## src/rtl/bpsk_pkg.sv

```systemverilog
// Shared types and constants for the BPSK transmit framer.
// BPSK_TX_CRC8_EN adds the CRCB state and the CRC-8 helper.
package bpsk_pkg;

    typedef enum logic [2:0] {
        ST_IDLE,
        ST_PREAMBLE,
        ST_SYNCW,
        ST_PAYLOAD,
        ST_DONE
`ifdef BPSK_TX_CRC8_EN
        , ST_CRCB
`endif
    } tx_state_e;

    typedef struct packed {
        logic       first;
        logic       last;
        logic [7:0] data;
    } fifo_entry_t;

    localparam logic [7:0] DEFAULT_SYNC_WORD = 8'hD3;
    localparam logic [7:0] CRC8_POLY         = 8'h07;

`ifdef BPSK_TX_CRC8_EN
    // Folds one byte into a running CRC-8, MSB first, no reflection.
    function automatic logic [7:0] crc8_byte(input logic [7:0] crc, input logic [7:0] data);
        logic [7:0] c;
        c = crc;
        for (int i = 7; i >= 0; i--) begin
            c = {c[6:0], 1'b0} ^ (((c[7] ^ data[i]) == 1'b1) ? CRC8_POLY : 8'h00);
        end
        return c;
    endfunction
`endif

endpackage

```

## src/rtl/bpsk_tx_framer_if.sv

```systemverilog
// Byte source interface into the framer: byte, push, frame delimiters, and stop back-pressure.
// The source must not push while stop is high; pushes made anyway are dropped.
interface bpsk_tx_framer_if;
    logic [7:0] Byte;
    logic       pushByte;
    logic       Sync;
    logic       lastByte;
    logic       stop;

    modport master (output Byte, output pushByte, output Sync, output lastByte, input stop);
    modport slave  (input Byte, input pushByte, input Sync, input lastByte, output stop);
endinterface

```

## src/rtl/tx_byte_fifo.sv

```systemverilog
// Synchronous FIFO of framed bytes with head peek; write visible at head one cycle later.
// Writes while full and reads while empty are ignored; full/empty derive from the registered count.
module tx_byte_fifo
    import bpsk_pkg::*;
#(
    parameter int DEPTH = 16
) (
    input  logic        clk,
    input  logic        reset,
    input  logic        wr_en_i,
    input  fifo_entry_t wr_dat_i,
    input  logic        rd_en_i,
    output fifo_entry_t head_o,
    output logic        full_o,
    output logic        empty_o
);
    localparam int AW = $clog2(DEPTH);

    fifo_entry_t   mem_q [DEPTH];
    logic [AW-1:0] wr_ptr_q;
    logic [AW-1:0] rd_ptr_q;
    logic [AW:0]   count_q;
    logic          wr_ok;
    logic          rd_ok;

    assign full_o  = (count_q == (AW+1)'(DEPTH));
    assign empty_o = (count_q == '0);
    assign wr_ok   = wr_en_i && !full_o;
    assign rd_ok   = rd_en_i && !empty_o;
    assign head_o  = mem_q[rd_ptr_q];

    // Storage is not reset; only the pointers and count define validity.
    always_ff @(posedge clk) begin
        if (wr_ok) begin
            mem_q[wr_ptr_q] <= wr_dat_i;
        end
    end

    always_ff @(posedge clk) begin
        if (reset) begin
            wr_ptr_q <= '0;
            rd_ptr_q <= '0;
            count_q  <= '0;
        end else begin
            if (wr_ok) begin
                wr_ptr_q <= wr_ptr_q + AW'(1);
            end
            if (rd_ok) begin
                rd_ptr_q <= rd_ptr_q + AW'(1);
            end
            count_q <= count_q + (AW+1)'(wr_ok) - (AW+1)'(rd_ok);
        end
    end

endmodule

```

## src/rtl/bpsk_tx_framer.sv

```systemverilog
// Frames buffered bytes as preamble, sync word, payload (plus CRC-8 when BPSK_TX_CRC8_EN), SPB clocks per bit.
// First bit two clocks after the Sync push; stop mirrors FIFO full and excess pushes pulse overflow.
module bpsk_tx_framer
    import bpsk_pkg::*;
#(
    parameter int         DEPTH         = 16,
    parameter int         SPB           = 8,
    parameter int         PREAMBLE_BITS = 32,
    parameter logic [7:0] SYNC_WORD     = DEFAULT_SYNC_WORD
) (
    input  logic            clk,
    input  logic            reset,
    bpsk_tx_framer_if.slave src,
    output logic            bit_out,
    output logic            bit_strobe,
    output logic            tx_active,
    output logic            frame_done,
    output logic            overflow,
    output logic            underrun
);
    localparam int SW = $clog2(SPB);
    localparam int CW = ($clog2(PREAMBLE_BITS) > 3) ? $clog2(PREAMBLE_BITS) : 3;

    fifo_entry_t wr_entry;
    fifo_entry_t head;
    logic        full;
    logic        empty;
    logic        pop;

    tx_state_e   state_q;
    logic [SW-1:0] spb_q;
    logic [CW-1:0] cnt_q;
    logic [7:0]  shreg_q;
    logic        last_q;
    logic        bit_out_q;
    logic        strobe_q;
    logic        tx_active_q;
    logic        frame_done_q;
    logic        overflow_q;
    logic        underrun_q;
`ifdef BPSK_TX_CRC8_EN
    logic [7:0]  crc_q;
`endif

    logic        period_end;
    logic        byte_end;

    assign wr_entry = '{first: src.Sync, last: src.lastByte, data: src.Byte};

    tx_byte_fifo #(
        .DEPTH (DEPTH)
    ) u_fifo (
        .clk      (clk),
        .reset    (reset),
        .wr_en_i  (src.pushByte),
        .wr_dat_i (wr_entry),
        .rd_en_i  (pop),
        .head_o   (head),
        .full_o   (full),
        .empty_o  (empty)
    );

    assign period_end = (spb_q == SW'(SPB - 1));
    assign byte_end   = period_end && (cnt_q == CW'(7));

    // The head of a frame stays queued until the sync word is done, so orphans are only dropped in IDLE.
    always_comb begin
        pop = 1'b0;
        case (state_q)
            ST_IDLE:    pop = !empty && !head.first;
            ST_SYNCW:   pop = byte_end;
            ST_PAYLOAD: pop = byte_end && !last_q && !empty && !head.first;
            default:    pop = 1'b0;
        endcase
    end

    always_ff @(posedge clk) begin
        if (reset) begin
            state_q      <= ST_IDLE;
            spb_q        <= '0;
            cnt_q        <= '0;
            shreg_q      <= '0;
            last_q       <= 1'b0;
            bit_out_q    <= 1'b0;
            strobe_q     <= 1'b0;
            tx_active_q  <= 1'b0;
            frame_done_q <= 1'b0;
            overflow_q   <= 1'b0;
            underrun_q   <= 1'b0;
`ifdef BPSK_TX_CRC8_EN
            crc_q        <= '0;
`endif
        end else begin
            frame_done_q <= 1'b0;
            underrun_q   <= 1'b0;
            strobe_q     <= 1'b0;
            overflow_q   <= src.pushByte && full;
            case (state_q)
                ST_IDLE: begin
                    if (!empty && head.first) begin
                        state_q     <= ST_PREAMBLE;
                        spb_q       <= '0;
                        cnt_q       <= '0;
                        bit_out_q   <= 1'b1;
                        strobe_q    <= 1'b1;
                        tx_active_q <= 1'b1;
                    end
                end
                ST_DONE: begin
                    state_q <= ST_IDLE;
                end
                default: begin
                    if (!period_end) begin
                        spb_q <= spb_q + SW'(1);
                    end else begin
                        // Defaults for the next bit period; the branches below override them.
                        spb_q     <= '0;
                        strobe_q  <= 1'b1;
                        cnt_q     <= cnt_q + CW'(1);
                        shreg_q   <= {shreg_q[6:0], 1'b0};
                        bit_out_q <= shreg_q[6];
                        case (state_q)
                            ST_PREAMBLE: begin
                                bit_out_q <= ~bit_out_q;
                                if (cnt_q == CW'(PREAMBLE_BITS - 1)) begin
                                    state_q   <= ST_SYNCW;
                                    cnt_q     <= '0;
                                    shreg_q   <= SYNC_WORD;
                                    bit_out_q <= SYNC_WORD[7];
`ifdef BPSK_TX_CRC8_EN
                                    crc_q     <= '0;
`endif
                                end
                            end
                            ST_SYNCW, ST_PAYLOAD: begin
                                if (cnt_q == CW'(7)) begin
                                    if (state_q == ST_PAYLOAD && last_q) begin
`ifdef BPSK_TX_CRC8_EN
                                        state_q   <= ST_CRCB;
                                        cnt_q     <= '0;
                                        shreg_q   <= crc_q;
                                        bit_out_q <= crc_q[7];
`else
                                        state_q      <= ST_DONE;
                                        frame_done_q <= 1'b1;
                                        tx_active_q  <= 1'b0;
                                        bit_out_q    <= 1'b0;
                                        strobe_q     <= 1'b0;
`endif
                                    end else if (state_q == ST_PAYLOAD && empty) begin
                                        state_q     <= ST_IDLE;
                                        underrun_q  <= 1'b1;
                                        tx_active_q <= 1'b0;
                                        bit_out_q   <= 1'b0;
                                        strobe_q    <= 1'b0;
                                    end else if (state_q == ST_PAYLOAD && head.first) begin
                                        state_q      <= ST_DONE;
                                        frame_done_q <= 1'b1;
                                        tx_active_q  <= 1'b0;
                                        bit_out_q    <= 1'b0;
                                        strobe_q     <= 1'b0;
                                    end else begin
                                        state_q   <= ST_PAYLOAD;
                                        cnt_q     <= '0;
                                        shreg_q   <= head.data;
                                        last_q    <= head.last;
                                        bit_out_q <= head.data[7];
`ifdef BPSK_TX_CRC8_EN
                                        crc_q     <= crc8_byte(crc_q, head.data);
`endif
                                    end
                                end
                            end
`ifdef BPSK_TX_CRC8_EN
                            ST_CRCB: begin
                                if (cnt_q == CW'(7)) begin
                                    state_q      <= ST_DONE;
                                    frame_done_q <= 1'b1;
                                    tx_active_q  <= 1'b0;
                                    bit_out_q    <= 1'b0;
                                    strobe_q     <= 1'b0;
                                end
                            end
`endif
                            default: begin
                                state_q <= ST_IDLE;
                            end
                        endcase
                    end
                end
            endcase
        end
    end

    assign src.stop   = full;
    assign bit_out    = bit_out_q;
    assign bit_strobe = strobe_q;
    assign tx_active  = tx_active_q;
    assign frame_done = frame_done_q;
    assign overflow   = overflow_q;
    assign underrun   = underrun_q;

endmodule

```

## src/flat_wrapper.sv

```systemverilog
// flat-port wrapper written by rule: the top's interface ports become plain ports
module bpsk_tx_framer_flat import bpsk_pkg::*;
#(
    parameter int         DEPTH         = 16,
    parameter int         SPB           = 8,
    parameter int         PREAMBLE_BITS = 32,
    parameter logic [7:0] SYNC_WORD     = DEFAULT_SYNC_WORD
)
  (clk, reset, bit_out, bit_strobe, tx_active, frame_done, overflow, underrun, src_Byte, src_pushByte, src_Sync, src_lastByte, src_stop);
  bpsk_tx_framer_if src_i ();
  input  logic clk;
  input  logic reset;
  output logic bit_out;
  output logic bit_strobe;
  output logic tx_active;
  output logic frame_done;
  output logic overflow;
  output logic underrun;
  input wire logic [$bits(src_i.Byte)-1:0] src_Byte;
  input wire logic [$bits(src_i.pushByte)-1:0] src_pushByte;
  input wire logic [$bits(src_i.Sync)-1:0] src_Sync;
  input wire logic [$bits(src_i.lastByte)-1:0] src_lastByte;
  output wire logic [$bits(src_i.stop)-1:0] src_stop;
  assign src_i.Byte = src_Byte;
  assign src_i.pushByte = src_pushByte;
  assign src_i.Sync = src_Sync;
  assign src_i.lastByte = src_lastByte;
  assign src_stop = src_i.stop;
  bpsk_tx_framer #(.DEPTH(DEPTH), .SPB(SPB), .PREAMBLE_BITS(PREAMBLE_BITS), .SYNC_WORD(SYNC_WORD)) u_core (.clk(clk), .reset(reset), .src(src_i), .bit_out(bit_out), .bit_strobe(bit_strobe), .tx_active(tx_active), .frame_done(frame_done), .overflow(overflow), .underrun(underrun));
endmodule
```

## config.mk

```make
export PLATFORM = asap7
export DESIGN_NAME = bpsk_tx_framer_flat
export DESIGN_NICKNAME = d
export VERILOG_FILES = /design/src/rtl/bpsk_pkg.sv /design/src/rtl/bpsk_tx_framer_if.sv /design/src/rtl/tx_byte_fifo.sv /design/src/rtl/bpsk_tx_framer.sv /design/src/flat_wrapper.sv
export SDC_FILE = /design/constraint.sdc
export NUM_CORES = 1
export LEC_CHECK = 0
export ABC_AREA = 1
export BUFFER_PORTS_ARGS = -buffer_cell BUFx4_ASAP7_75t_R
export CORE_MARGIN = 0.5
export CORE_UTILIZATION = 54
export CORNER = TC
export DETAILED_ROUTE_END_ITERATION = 8
export GPL_ROUTABILITY_DRIVEN = 0
export PLACE_DENSITY = 0.71
export SYNTH_ARGS = -nofsm -noshare
export SYNTH_HDL_FRONTEND = slang
export SYNTH_SLANG_ARGS = --single-unit
```

## constraint.sdc

```tcl
# times in ps, capacitances in fF
create_clock -name clk -period 475 [get_ports clk]
set_input_delay 95 -clock clk [delete_from_list [all_inputs] [get_ports clk]]
set_output_delay 95 -clock clk [all_outputs]
set_load 5 [all_outputs]
```

[Word-level counts from Yosys, hierarchy flattened]
Memory sizes are Yosys's and may differ from the RTL's. A register that Yosys moved wholly into a read port is not among the register bits.
Cells that the tools add are included.
Storage, ports and cells
  bits of input ports: 13
  memories: 1
  register bits: 38
  RAM bits: 160
  ROM bits: 0
  bits in latches: 0
  output and inout port bits: 7
Cells by class
  add/sub/neg operators: 6
  order comparisons: 0
  multiplexer cells: 60
  bitwise logic cells: 9
  div/mod/pow operators: 0
  multipliers: 0
  shifts and indexed selects: 0
  equal/unequal tests: 11
  reduce and logical (&&, ||, !) cells: 33
Memory list
  u_core.u_fifo.mem_q: words 16, bits a word 10, rd ports 1, clocked after memory_dff 1, write ports 1, line tx_byte_fifo.sv:19  | fifo_entry_t mem_q [DEPTH];
Operators with widths (count)
  5-bit two-way mux: 7
  7-bit two-way mux: 5
  3-bit two-way mux: 9
  1-bit two-way mux: 26
  5-bit one-hot mux with 2 select lines: 2
  3-bit one-hot mux with 2 select lines: 3
  7-bit one-hot mux with 2 select lines: 1
  1-bit logical AND: 12
  5-bit == test, second input constant: 2
  1-bit NOT: 9
  4-bit by 1-bit adder with 4-bit output, second input constant: 2
  4-bit two-way mux: 2
  1-bit one-hot mux with 2 select lines: 4
  7-bit AND reduction: 1
  7-bit OR reduction: 1
  3-bit by 2-bit == test with 1-bit output, second input constant: 2
  3-bit == test, second input constant: 2
  6-bit AND reduction: 1
  2-bit nonzero test: 3
  6-bit OR reduction: 1
  5-bit by 1-bit adder with 5-bit output: 1
  5-bit by 1-bit adder with 5-bit output, second input constant: 1
  5-bit by 3-bit == test with 1-bit output, second input constant: 1
  5-bit logical NOT: 1
  other kinds (15): 20

[Longest topological paths before layout]
Gate-level depths: netlist of the first run.
  word-level depth: 9
  gate-level depth with buffers: 17

[Cells and area by module]
Synthesis of the first run repeated with hierarchy kept, for this count alone.
Unflattened totals
  cell total of the unflattened synthesis: 1108
  area, all modules: 146.777 sq um
By module, submodules not included
  tx_byte_fifo: area each 123.172 sq um, cells each 917, sequential area each 51.613 sq um, times used 1
  bpsk_tx_framer: area each 23.605 sq um, cells each 191, sequential area each 7.290 sq um, times used 1

[Least setup slack after synthesis of the first run]
Ideal clock, no wire load.
  path type: reg2reg
  from: register u_core.state_q[2]
  to: register u_core.u_fifo.count_q[4]
  stages on the path, launching flop included: 15
  slack: 42.9 ps
  arrival time: 411.8 ps
  period minus slack after synthesis: 432.1 ps
  setup time: 20.3 ps
  cells stage by stage: DFFHQNx1 > INVx2 > NOR2x1 > AND3x1 > NAND2x1 > AO21x1 > INVx2 > NAND3x2 > AO21x1 > INVx1 > FAx1 > NOR2x1 > AO32x1 > NAND2x1 > AND3x1
On the way
  word-level cells in the longest chain between the ends: 4
Ends and longest elaborated chain
  start: declaration: line bpsk_tx_framer.sv:30  | tx_state_e state_q;
  start signal: assignment: line bpsk_tx_framer.sv:79  | state_q <= ST_IDLE;
  start signal: assignment: line bpsk_tx_framer.sv:101  | state_q <= ST_PREAMBLE;
  start signal: assignment: line bpsk_tx_framer.sv:110  | state_q <= ST_IDLE;
  3-bit by 2-bit == test with 1-bit output or 3-bit logical NOT (tied branches): line bpsk_tx_framer.sv:69  | case (state_q)
  1-bit one-hot mux with 3 select lines (*): line bpsk_tx_framer.sv:69
  1-bit logical AND (*): line tx_byte_fifo.sv:29  | assign rd_ok = rd_en_i && !empty_o;
  5-bit by 1-bit subtractor with 5-bit output (*): line tx_byte_fifo.sv:51  | count_q <= count_q + (AW+1)'(wr_ok) - (AW+1)'(rd_ok);
  end signal: assignment: line tx_byte_fifo.sv:51
  end: declaration: line tx_byte_fifo.sv:22  | logic [AW:0] count_q;
Every way passes the cells marked *; elsewhere a longest branch is shown, timed or not.
A chain may end at the register's enable or synchronous reset.

[Worst setup path after layout of the first run]
  from: register u_core.cnt_q[0]
  to: register u_core.u_fifo.count_q[4]
On the way
  word-level cells in the longest chain between the ends: 8
Ends and longest elaborated chain
  start: declaration: line bpsk_tx_framer.sv:32  | logic [CW-1:0] cnt_q;
  start signal: assignment: line bpsk_tx_framer.sv:119  | cnt_q <= cnt_q + CW'(1);
  5-bit by 3-bit == test with 1-bit output (*): line bpsk_tx_framer.sv:64  | assign byte_end = period_end && (cnt_q == CW'(7));
  1-bit logical AND (*): line bpsk_tx_framer.sv:64
  1-bit logical AND (3 in series): line bpsk_tx_framer.sv:72  | ST_PAYLOAD: pop = byte_end && !last_q && !empty && !head.first;
  1-bit one-hot mux with 3 select lines (*): line bpsk_tx_framer.sv:69
  1-bit logical AND (*): line tx_byte_fifo.sv:29
  5-bit by 1-bit subtractor with 5-bit output (*): line tx_byte_fifo.sv:51
Marks and branches as above.

==> results of run 1 <==
## timing repair
| item | 4_1_cts | 5_1_grt |
|---|---|---|
| endpoints found under the setup margin | 0 | 1 |
| setup buffers | 0 | 1 |
| resized for setup | 0 | 0 |
| hold buffers | 0 | 0 |
## final cells by class
class / instances / area [um^2] / share of cell area
Multi-Input combinational cell: 753 / 72.6 / 0.482
Tap cell: 118 / 3.44 / 0.0228
Sequential cell: 202 / 58.9 / 0.391
Timing Repair Buffer: 50 / 4.83 / 0.0320
Clock buffer: 43 / 6.21 / 0.0412
Clock inverter: 3 / 0.262 / 0.00174
Inverter: 96 / 4.34 / 0.0289
## placed cells by master (no fill, tap or decap), types with 2 or more instances in the layout
master / instances
DFFHQNx1: 201
OA21x2: 184
NAND2x1: 175
AO21x1: 170
INVx1: 90
NOR2x1: 60
OAI21x1: 29
BUFx3: 28
AND3x1: 27
AND2x2: 26
AOI21x1: 26
BUFx4: 22
BUFx8: 22
OR3x1: 16
BUFx4f: 8
AO32x1: 7
BUFx2: 7
NAND3x1: 5
INVx2: 4
OA211x2: 4
AOI211x1: 3
XOR2x2: 3
BUFx10: 3
BUFx6f: 3
INVx4: 2
NOR2x2: 2
NAND2x2: 2
AOI221x1: 2
INVx3: 2
## cell usage after synthesis (2+ instances only)
cell type and instances:
INVx4 2, AO21x1 170, NOR2x2 2, INVx2 4, AOI211x1 3, AO32x1 7, OA21x2 184, AOI21x1 26
BUFx3 16, NAND2x2 2, XOR2x2 3, OA211x2 4, NAND3x1 5, OAI21x1 29, AND2x2 26, NOR2x1 60
AOI221x1 2, AND3x1 27, NAND2x1 175, INVx1 90, OR3x1 16, BUFx2 63, BUFx6f 2, DFFHQNx1 202
## worst paths after layout
check             cells past startpoint                        to            start
hold / removal                        2           u_core.overflow     src_pushByte
setup / recovery                     14  u_core.u_fifo.count_q[4]  u_core.cnt_q[0]
hold reg to reg                       1           u_core.cnt_q[2]  u_core.cnt_q[2]
setup reg to reg                     14  u_core.u_fifo.count_q[4]  u_core.cnt_q[0]
## per-layer routing
metal,routed length [um],share of wire,GRT usage,vias to the layer above
M6,0,0,0,0
M3,1300,0.48,0.220,408
M2,1130,0.42,0.272,5226
M1,-,-,-,3737
M5,56,0.021,0.0199,0
M7,0,0,0,-
M4,209,0.078,0.0187,51
## through the flow
step,utilization,area [um^2]
detailed placement,0.560,144
global route,0.586,151
global placement,0.560,144
finish,0.586,151
floorplan,-,142
CTS,0.585,150
## report_power, final
group | leakage, nW | internal (mW) | total (mW) | switching, mW
clock | 8.41 | 0.241 | 0.426 | 0.185
combinational | 85.9 | 0.332 | 0.677 | 0.345
sequential | 45.0 | 0.669 | 0.735 | 0.0663
total | 139 | 1.24 | 1.84 | 0.597
## worst register-to-register path: cells and delay by family, from the launching register on
family                   cells  stage delay, ps
adder cells (fa/ha/maj)      1              30
buffers and inverters        3              62
AND/OR/NAND/NOR              7             186
flip-flops                   1              58
AO/OA/AOI/OAI                3             102
## cells by family (layout without fill, tap and decap cells)
group,Yosys count,in the layout
xor gates and xnor gates,3,3
buffers and inverters,178,192
DFF,202,202
adders and majority gates,1,1
AOI/OAI and AO/OA,429,429
and+or+nand+nor,320,320
## flip-flops by register name (all words and copies together) (netlist names), named ones only
signal	cells
u_core.u_fifo.mem_q	160
u_core.shreg_q	7
u_core.cnt_q	5
u_core.u_fifo.count_q	5
u_core.u_fifo.rd_ptr_q	4
u_core.u_fifo.wr_ptr_q	4
u_core.spb_q	3
u_core.state_q	3
u_core.bit_out	1
u_core.bit_strobe	1
u_core.frame_done	1
u_core.last_q	1
u_core.overflow	1
u_core.tx_active	1
u_core.underrun	1
==> flow_metrics.py, run 1 <==
metrics = {
    "critical_path": {
        "start_kind": "register",
        "critPathMaxFanout": 4,
        "reg2reg_slack_ps": 24,
        "crit_type": "reg2reg",
        "path_cells": "INVx1 > AND3x1 > AND3x1 > NAND2x1 > AO21x1 > INVx2 > NAND3x2 > AO21x1 > INVx1 > FAx1 > NOR2x1 > AO32x1 > OR2x2 > AND3x1",
        "cpLargestDelayFamily": "simple AND/OR/NAND/NOR gates",
        "cp_data_required_time_ps": 559,
        "cp.buffers_inverters": 3,
        "crit_arrival_ps": 535,
        "cp_slowest_cell": "DFFHQNx1",
        "cp-end-kind": "register",
        "slowest_delay_ps": 58,
        "crit_top_cell": "AND3x1",
    },
    "sta": {
        "tns_ps": 0,
        "slew_headroom": 0.380,
        "setup_ws_ps": 24.0,
        "hold_viol_final": 0,
        "setup_viol": 0,
        "min_period_ps": 451,
        "fin_skew_ps": 8.74,
        "timing.final.crit_share": 0.950,
        "rsz0062_at_grt": "no",
        "max_freq_mhz": 2220,
        "tightest_slew_ps": 199,
        "drv_slew": 0,
        "hold_slack_ps": 21.5,
    },
    "yosys": {
        "ys_types": 37,
        "synth_comb_area_leader": "compound AO/OA/AOI/OAI gates",
        "postSynthCellCount": 1133,
        "synth_warnings": 1,
        "synth_compound_area_frac": 0.301,
        "synth.area.top_cells": "DFFHQNx1 (41%), OA21x2 (13%), NAND2x1 (11%), AO21x1 (10%), NOR2x1 (3.7%)",
        "ys_seq_elements": 202,
        "synth_fp_nets": 1147,
        "synth_top_area_frac": 0.414,
        "yosys.area.top_type": "DFFHQNx1",
        "syn_avg_cell_area_um2": 0.126,
        "synth_ff_type": "DFFHQNx1",
        "synthAdderAreaFrac": 0.00143,
        "synthSimpleGateAreaFrac": 0.204,
        "synthArstFlopShare": 0,
        "syn_area_um2": 142,
        "ys_seq_area_frac": 0.414,
        "synthXorXnorAreaFrac": 0.00338,
    },
    "global_route": {
        "grt_pass1_wl_um": 4220,
        "grt_max_degree": 48,
        "gr-total-overflow": 0,
        "grt_pass1_vias": 8340,
        "grtUsageTotal": 0.109,
    },
    "placed_design": {
        "placedCellCount": 1218,
        "post-place-ws_ps": 16.9,
        "io_buffers": 19,
        "place_hpwl_um": 1710,
    },
    "finish": {
        "diodes": 0,
        "final_nets": 1142,
        "layoutNonFillerInstCount": 1265,
        "layout-drive-gt1-share": 0.289,
        "fill_cells": 1370,
        "syn_to_final_growth_pct": 5.77,
    },
    "floorplanning": {
        "initial_core_util": 0.554,
        "fp.coreArea_um2": 257,
        "die_y_um": 17.2,
        "num_io_pins": 20,
        "die_area_um2": 297,
        "die_x_um": 17.2,
        "rows": 59,
    },
    "power_and_ir_drop": {
        "p_leak_nw": 139,
        "ir_drop_uv": 6910,
        "p_per_area_mw_per_mm2": 12200,
        "p_total_mw": 1.84,
    },
    "route": {
        "vias_per_cell": 7.45,
        "wl_per_cell_um": 2.13,
        "firstDrtPassIters": 4,
        "dr_total_vias": 9422,
        "routed_wl_um": 2700,
        "drt_iter0_drc": 143,
        "drtAntennaViolNets": 0,
        "drc": 0,
    },
    "clocking": {
        "clk_pin_slew_ps": 15,
        "cts_buffers": 25,
        "clk_latency_ps": 100,
        "cts_tree": "built",
        "numClockSinks": 202,
        "cts_root_buf": "BUFx4",
        "cts_htree_levels": 1,
        "clock_path_buffers": 3,
    },
    "run_status": {
        "status": "finished, final reports clean",
    },
    "flow_run": {
        "maxCapViolCount": 0,
    },
    "hold_path": {
        "hp-class": "in2reg",
    },
}
(Power assumes the default switching activity.)
==> inputs of run 2 (changes only) <==
--- a/config.mk
+++ b/config.mk
@@ -15,4 +15,6 @@
 export PLACE_DENSITY = 0.71
 export SYNTH_ARGS = -nofsm -noshare
 export SYNTH_HDL_FRONTEND = slang
+export SYNTH_HIERARCHICAL = 1
+export SYNTH_MINIMUM_KEEP_SIZE = 0
 export SYNTH_SLANG_ARGS = --single-unit
==> flow_metrics.py, run 2 <==
metrics = {
    "floorplanning": {
        "initial_core_util": 0.552,
        "die_y_um": 17.5,
        "rows": 60,
        "fp.coreArea_um2": 266,
        "die_area_um2": 306,
        "die_x_um": 17.5,
        "num_io_pins": 20,
    },
    "run_status": {
        "violations": "setup timing",
        "status": "finished with violations",
    },
    "route": {
        "wl_per_cell_um": 2.10,
        "drc": 0,
        "firstDrtPassIters": 4,
        "wl_m4_um": 166,
        "dr_total_vias": 9215,
        "m2Wirelength_um": 1110,
        "vias_per_cell": 7.37,
        "drtAntennaViolNets": 0,
        "m3_length_um": 1290,
        "drt_iter0_drc": 152,
        "routed_wl_um": 2630,
    },
    "global_route": {
        "grt_pass1_wl_um": 4240,
        "grt_pass1_vias": 8560,
        "gr-total-overflow": 0,
        "grt_max_degree": 32,
        "grtUsageTotal": 0.106,
    },
    "critical_path": {
        "crit_arrival_ps": 573,
        "cp_slowest_cell": "DFFHQNx2",
        "cp-end-kind": "register",
        "slowest_delay_ps": 73,
        "crit_top_cell": "AO21x1",
        "worst-r2r-cell-count": 20,
        "crit_type": "reg2reg",
        "worst_r2r_endpoint": "u_core/u_fifo/count_q[4]",
        "critPathMaxFanout": 4,
        "cp_data_required_time_ps": 558,
        "reg2reg_slack_ps": -15,
        "start_kind": "register",
        "path_cells": "BUFx6f > AO21x1 > AO21x1 > AO21x1 > AO21x1 > NAND2x1 > NOR2x1 > OAI21x1 > AOI21x1 > OA21x2 > INVx2 > AOI21x1 > NAND2x1 > AO21x1 > INVx1 > FAx1 > AND2x2 > AOI22x1 > AOI21x1 > OA21x2",
    },
    "sta": {
        "setup_viol": 2,
        "timing.final.crit_share": 1.03,
        "min_period_ps": 490,
        "setup_ws_ps": -15.1,
        "max_freq_mhz": 2040,
        "drv_slew": 0,
        "tightest_slew_ps": 228,
        "hold_viol_final": 0,
        "slew_headroom": 0.288,
        "fin_skew_ps": 7.95,
        "rsz0062_at_grt": "yes",
    },
    "finish": {
        "syn_to_final_growth_pct": 4.93,
        "diodes": 0,
        "top_register": "u_core/u_fifo/mem_q",
        "final_cell_mix": "AO21x1 (240), DFFHQNx1 (201), AOI21x1 (193)",
        "finish.instance_area_um2": 154,
        "layout-drive-gt1-share": 0.159,
        "layout_commonest_cell": "AO21x1",
        "final_nets": 1132,
        "reg_top3": "u_core/u_fifo/mem_q (160), u_core/shreg_q (7)",
        "largest_register_ff_count": 160,
    },
    "clocking": {
        "cts_root_buf": "BUFx4",
        "numClockSinks": 202,
        "clk_pin_slew_ps": 15,
        "clock_path_buffers": 3,
        "cts_buffers": 25,
        "cts_htree_levels": 1,
        "ctsResizeCount": 0,
        "clk_latency_ps": 97,
        "cts_tree": "built",
    },
    "placed_design": {
        "io_buffers": 19,
        "dpl_cell_area_um2": 148,
        "place_hpwl_um": 1800,
        "post-place-ws_ps": -20.4,
    },
    "yosys": {
        "yosysMostFrequentCell": "AO21x1",
        "synth_ff_type": "DFFHQNx1",
        "ys_seq_elements": 202,
        "syn_area_um2": 147,
        "ys_types": 31,
        "synth_top_area_frac": 0.401,
        "synth.area.top_cells": "DFFHQNx1 (40%), AOI21x1 (15%), AO21x1 (14%), NOR2x1 (11%), NAND2x1 (2.5%)",
        "ys_seq_area_frac": 0.401,
        "yosys.area.top_type": "DFFHQNx1",
        "synth_commonest_cells": "AO21x1 (240), DFFHQNx1 (202), AOI21x1 (193), NOR2x1 (177), INVx1 (50)",
        "postSynthCellCount": 1108,
        "synth_warnings": 34,
        "syn_avg_cell_area_um2": 0.132,
        "synth_fp_nets": 1122,
        "synthArstFlopShare": 0,
    },
    "power_and_ir_drop": {
        "ir_drop_uv": 4910,
        "p_per_area_mw_per_mm2": 9390,
        "p_leak_nw": 147,
    },
    "hold_path": {
        "hold_end": "u_core/overflow",
        "hp-class": "in2reg",
        "hp-start": "src_pushByte",
        "min_delay_path_depth": 2,
    },
    "flow_run": {
        "maxCapViolCount": 0,
    },
}
==> run 2: report_power, final <==
part	total (mW)	internal, mW	leakage, nW	switching, mW
clock	0.380	0.207	7.02	0.173
sequential	0.685	0.628	44.0	0.0560
combinational	0.381	0.155	96.1	0.226
==> run 2: worst max-delay path by stage <==
stage	from	end	cells after the start
after floorplan	register	u_core/u_fifo/count_q[4]	22
after global placement	register	u_core/u_fifo/count_q[4]	20
after detailed placement	register	u_core/u_fifo/count_q[4]	20
after CTS	register	u_core/u_fifo/count_q[4]	20
after global routing	register	u_core/u_fifo/count_q[4]	20
final	register	u_core/u_fifo/count_q[4]	20
==> run 2: final cells by class <==
cell class | instances | area [um^2]
sequential | 202 | 58.9
clock inverter | 1 | 0.0729
multi-input combinational | 760 | 76.5
inverter | 59 | 2.92
clock buffer | 39 | 5.39
timing repair buffer | 70 | 6.69
fill | 1460 | 112
tap | 120 | 3.50
==> run 2: repair_timing <==
action                                  in CTS  in global routing
endpoints found under the setup margin       2                  2
pin swaps                                    6                  5
setup buffers                                7                  0
hold buffers                                 0                  0
==> run 2: metrics by stage <==
step                      TNS [ps]  total power [mW]   util  cells  hold slack, ps
after CTS                    -16.1              1.45  0.579   1251            21.9
after floorplan              -28.9              1.02      -   1108            50.5
after detailed placement     -31.5              1.08  0.557   1205            52.4
after global placement       -14.7              1.07  0.557   1205            51.8
final                        -21.2              1.45  0.579   1251            25.4
after global routing         -54.2              1.49  0.579   1251            18.4
==> run 2: cells by family (layout without fill, tap and decap cells) <==
logic type | Yosys count | count (layout) | share of synthesized area
AOI/OAI and AO/OA | 463 | 463 | 0.320
adders and majority gates | 1 | 1 | 0.00139
buffers and inverters | 146 | 169 | 0.0774
DFF | 202 | 202 | 0.401
and+or+nand+nor | 296 | 296 | 0.200
==> run 2: metal layers <==
metal  track usage  vias up  part of all wire
M7               0        -                 0
M6               0        0                 0
M5          0.0194        0             0.023
M4          0.0153       63             0.063
M3           0.213      331              0.49
M2           0.269     5110              0.42
M1               -     3711                 -
==> run 2: worst max-delay path, delay by kind of cell, from the launching register on <==
| family | cells | cell delay [ps] |
|---|---|---|
| AOI/OAI and AO/OA | 12 | 228 |
| DFF | 1 | 73 |
| buffers and inverters | 3 | 51 |
| and+or+nand+nor | 4 | 92 |
| adders and majority gates | 1 | 31 |
==> inputs of run 3 (changes only) <==
--- a/config.mk
+++ b/config.mk
@@ -10,6 +10,7 @@
 export CORE_MARGIN = 0.5
 export CORE_UTILIZATION = 54
 export CORNER = TC
+export CTS_CLUSTER_DIAMETER = 30
 export DETAILED_ROUTE_END_ITERATION = 8
 export GPL_ROUTABILITY_DRIVEN = 0
 export PLACE_DENSITY = 0.71
==> constraint.sdc (replaced) <==
# times in ps, capacitances in fF
create_clock -name clk -period 475 [get_ports clk]
set_input_delay 0 -clock clk [delete_from_list [all_inputs] [get_ports clk]]
set_output_delay 0 -clock clk [all_outputs]
set_load 5 [all_outputs]
==> flow_metrics.py, run 3 (synthesized netlist as in run 2, its figures left out) <==
metrics = {
    "run_status": {
        "status": "finished with violations",
        "violations": "setup timing",
    },
    "floorplanning": {
        "num_io_pins": 20,
        "fp.coreArea_um2": 266,
        "die_x_um": 17.5,
        "die_area_um2": 306,
        "initial_core_util": 0.552,
        "die_y_um": 17.5,
        "rows": 60,
    },
    "route": {
        "vias_per_cell": 7.18,
        "firstDrtPassIters": 2,
        "wl_per_cell_um": 2.04,
        "dr_total_vias": 9364,
        "routed_wl_um": 2670,
        "drtAntennaViolNets": 0,
        "drc": 0,
        "drt_iter0_drc": 148,
    },
    "critical_path": {
        "cp.depth": 21,
        "cp_slowest_cell": "DFFHQNx2",
        "reg2reg_slack_ps": -15,
        "cp.buffers_inverters": 4,
        "cp_data_required_time_ps": 559,
        "cp-end-kind": "register",
        "slowest_delay_ps": 62,
        "crit_top_cell": "AO21x1",
        "start_kind": "register",
        "crit_arrival_ps": 574,
        "worst-r2r-cell-count": 21,
        "critPathMaxFanout": 8,
        "path_cells": "BUFx6f > INVx6 > AO21x1 > AO21x1 > AO21x1 > AO21x1 > NAND2x1 > NOR2x1 > OAI21x1 > AOI21x1 > OA21x2 > INVx2 > AOI21x1 > NAND2x1 > AO21x1 > INVx2 > FAx1 > AND2x2 > AOI22x1 > AOI21x1 > OA21x2",
        "cp-endpoint": "u_core/u_fifo/count_q[4]",
        "worst_r2r_endpoint": "u_core/u_fifo/count_q[4]",
        "cpLargestDelayFamily": "compound AO/OA/AOI/OAI gates",
        "crit_type": "reg2reg",
    },
    "global_route": {
        "grtUsageTotal": 0.108,
        "grt_max_degree": 31,
        "grt_pass1_wl_um": 4280,
        "gr-total-overflow": 0,
        "grt_pass1_vias": 8704,
    },
    "clocking": {
        "clock_path_buffers": 3,
        "cts_root_buf": "BUFx4",
        "clk_pin_slew_ps": 16,
        "cts_htree_levels": 1,
        "clk_latency_ps": 98,
        "cts_buffers": 25,
        "cts_tree": "built",
        "numClockSinks": 202,
    },
    "sta": {
        "slew_headroom": 0.247,
        "min_period_ps": 490,
        "timing.final.crit_share": 1.03,
        "hold_viol_final": 0,
        "setup_ws_ps": -14.6,
        "tightest_slew_ps": 241,
        "rsz0062_at_grt": "yes",
        "max_freq_mhz": 2040,
        "setup_viol": 2,
        "tns_ps": -19.7,
        "drv_slew": 0,
        "fin_skew_ps": 7.34,
    },
    "finish": {
        "regArea_um2": 58.9,
        "syn_to_final_growth_pct": 8.15,
        "layout-drive-gt1-share": 0.198,
        "layoutNonFillerInstCount": 1305,
        "fill_cells": 1451,
        "largest_register_ff_count": 160,
        "diodes": 0,
        "reg_top3": "u_core/u_fifo/mem_q (160), u_core/shreg_q (7)",
        "multi_input_area_um2": 76.5,
        "layout_commonest_cell": "AO21x1",
        "final_nets": 1181,
        "final_cell_mix": "AO21x1 (240), DFFHQNx1 (201), AOI21x1 (193)",
        "top_register": "u_core/u_fifo/mem_q",
    },
    "placed_design": {
        "place_hpwl_um": 1810,
        "placedCellCount": 1201,
        "post-place-ws_ps": -21.4,
        "io_buffers": 19,
    },
    "power_and_ir_drop": {
        "p_per_area_mw_per_mm2": 9420,
        "ir_drop_uv": 5540,
        "p_leak_nw": 152,
    },
    "flow_run": {
        "maxCapViolCount": 0,
    },
    "hold_path": {
        "hp-class": "in2reg",
    },
}
## run 3: cell types whose count changed in the layout (fill, tap and decap cells not counted), sizes merged
cell and change:
BUF +53, CKINVDC +1
## run 3: final cells by class
type | instances | area share
inverters | 59 | 0.0186
clock inverters | 2 | 0.00248
flip-flops and latches | 202 | 0.371
clock buffers | 43 | 0.0386
repair buffers | 119 | 0.0650
well taps | 120 | 0.0220
multi-input cells | 760 | 0.482
## run 3: power breakdown
| group | internal [mW] | leakage, nW | switching, mW |
|---|---|---|---|
| Combinational | 0.163 | 100 | 0.228 |
| Sequential | 0.628 | 44.0 | 0.0551 |
| Clock | 0.234 | 8.11 | 0.186 |
| Total | 1.03 | 152 | 0.470 |
## run 3: metal layers
metal	wire, um	vias to the layer above	GRT usage
M1	-	3814	-
M2	1100	5146	0.265
M3	1310	344	0.222
M4	202	60	0.0173
M5	54	0	0.0189
M6	0	0	0
M7	0	-	0
## run 3: through the flow
stage	util	hold WS [ps]	cell area [um^2]	power, mW
floorplan	-	2.57	147	1.02
global placement	0.555	30.1	148	1.07
detailed placement	0.555	30.8	148	1.08
CTS	0.594	0.719	158	1.50
global route	0.597	0.781	159	1.54
finish	0.597	3.00	159	1.49
## run 3: worst min-delay path by stage
stage | start | end | slack, ps | cells after the start
after floorplan | src_pushByte | u_core/overflow | 3 | 1
after global placement | src_pushByte | u_core/overflow | 30 | 2
after detailed placement | src_pushByte | u_core/overflow | 31 | 2
after CTS | src_lastByte | u_core/u_fifo/mem_q[4][8] | 0.7 | 5
after global routing | src_Byte[7] | u_core/u_fifo/mem_q[5][7] | 0.8 | 5
final | src_Byte[7] | u_core/u_fifo/mem_q[3][7] | 3 | 5
## run 3: timing repair
action / in CTS / in global routing
endpoints found under the hold margin: 197 / 1
hold buffers: 48 / 1
setup buffers: 3 / 8
pin swaps: 0 / 7
gates resized for setup: 6 / 2
endpoints found under the setup margin: 2 / 2
## run 3: worst reg2reg max path, stage by stage (launching register included)
cell,delay [ps]
DFFHQNx2,62
BUFx6f,23
INVx6,10
AO21x1,22
AO21x1,21
AO21x1,21
AO21x1,23
NAND2x1,21
NOR2x1,23
OAI21x1,14
AOI21x1,11
OA21x2,29
INVx2,10
AOI21x1,11
NAND2x1,22
AO21x1,26
INVx2,12
FAx1,32
AND2x2,34
AOI22x1,15
AOI21x1,14
OA21x2,24
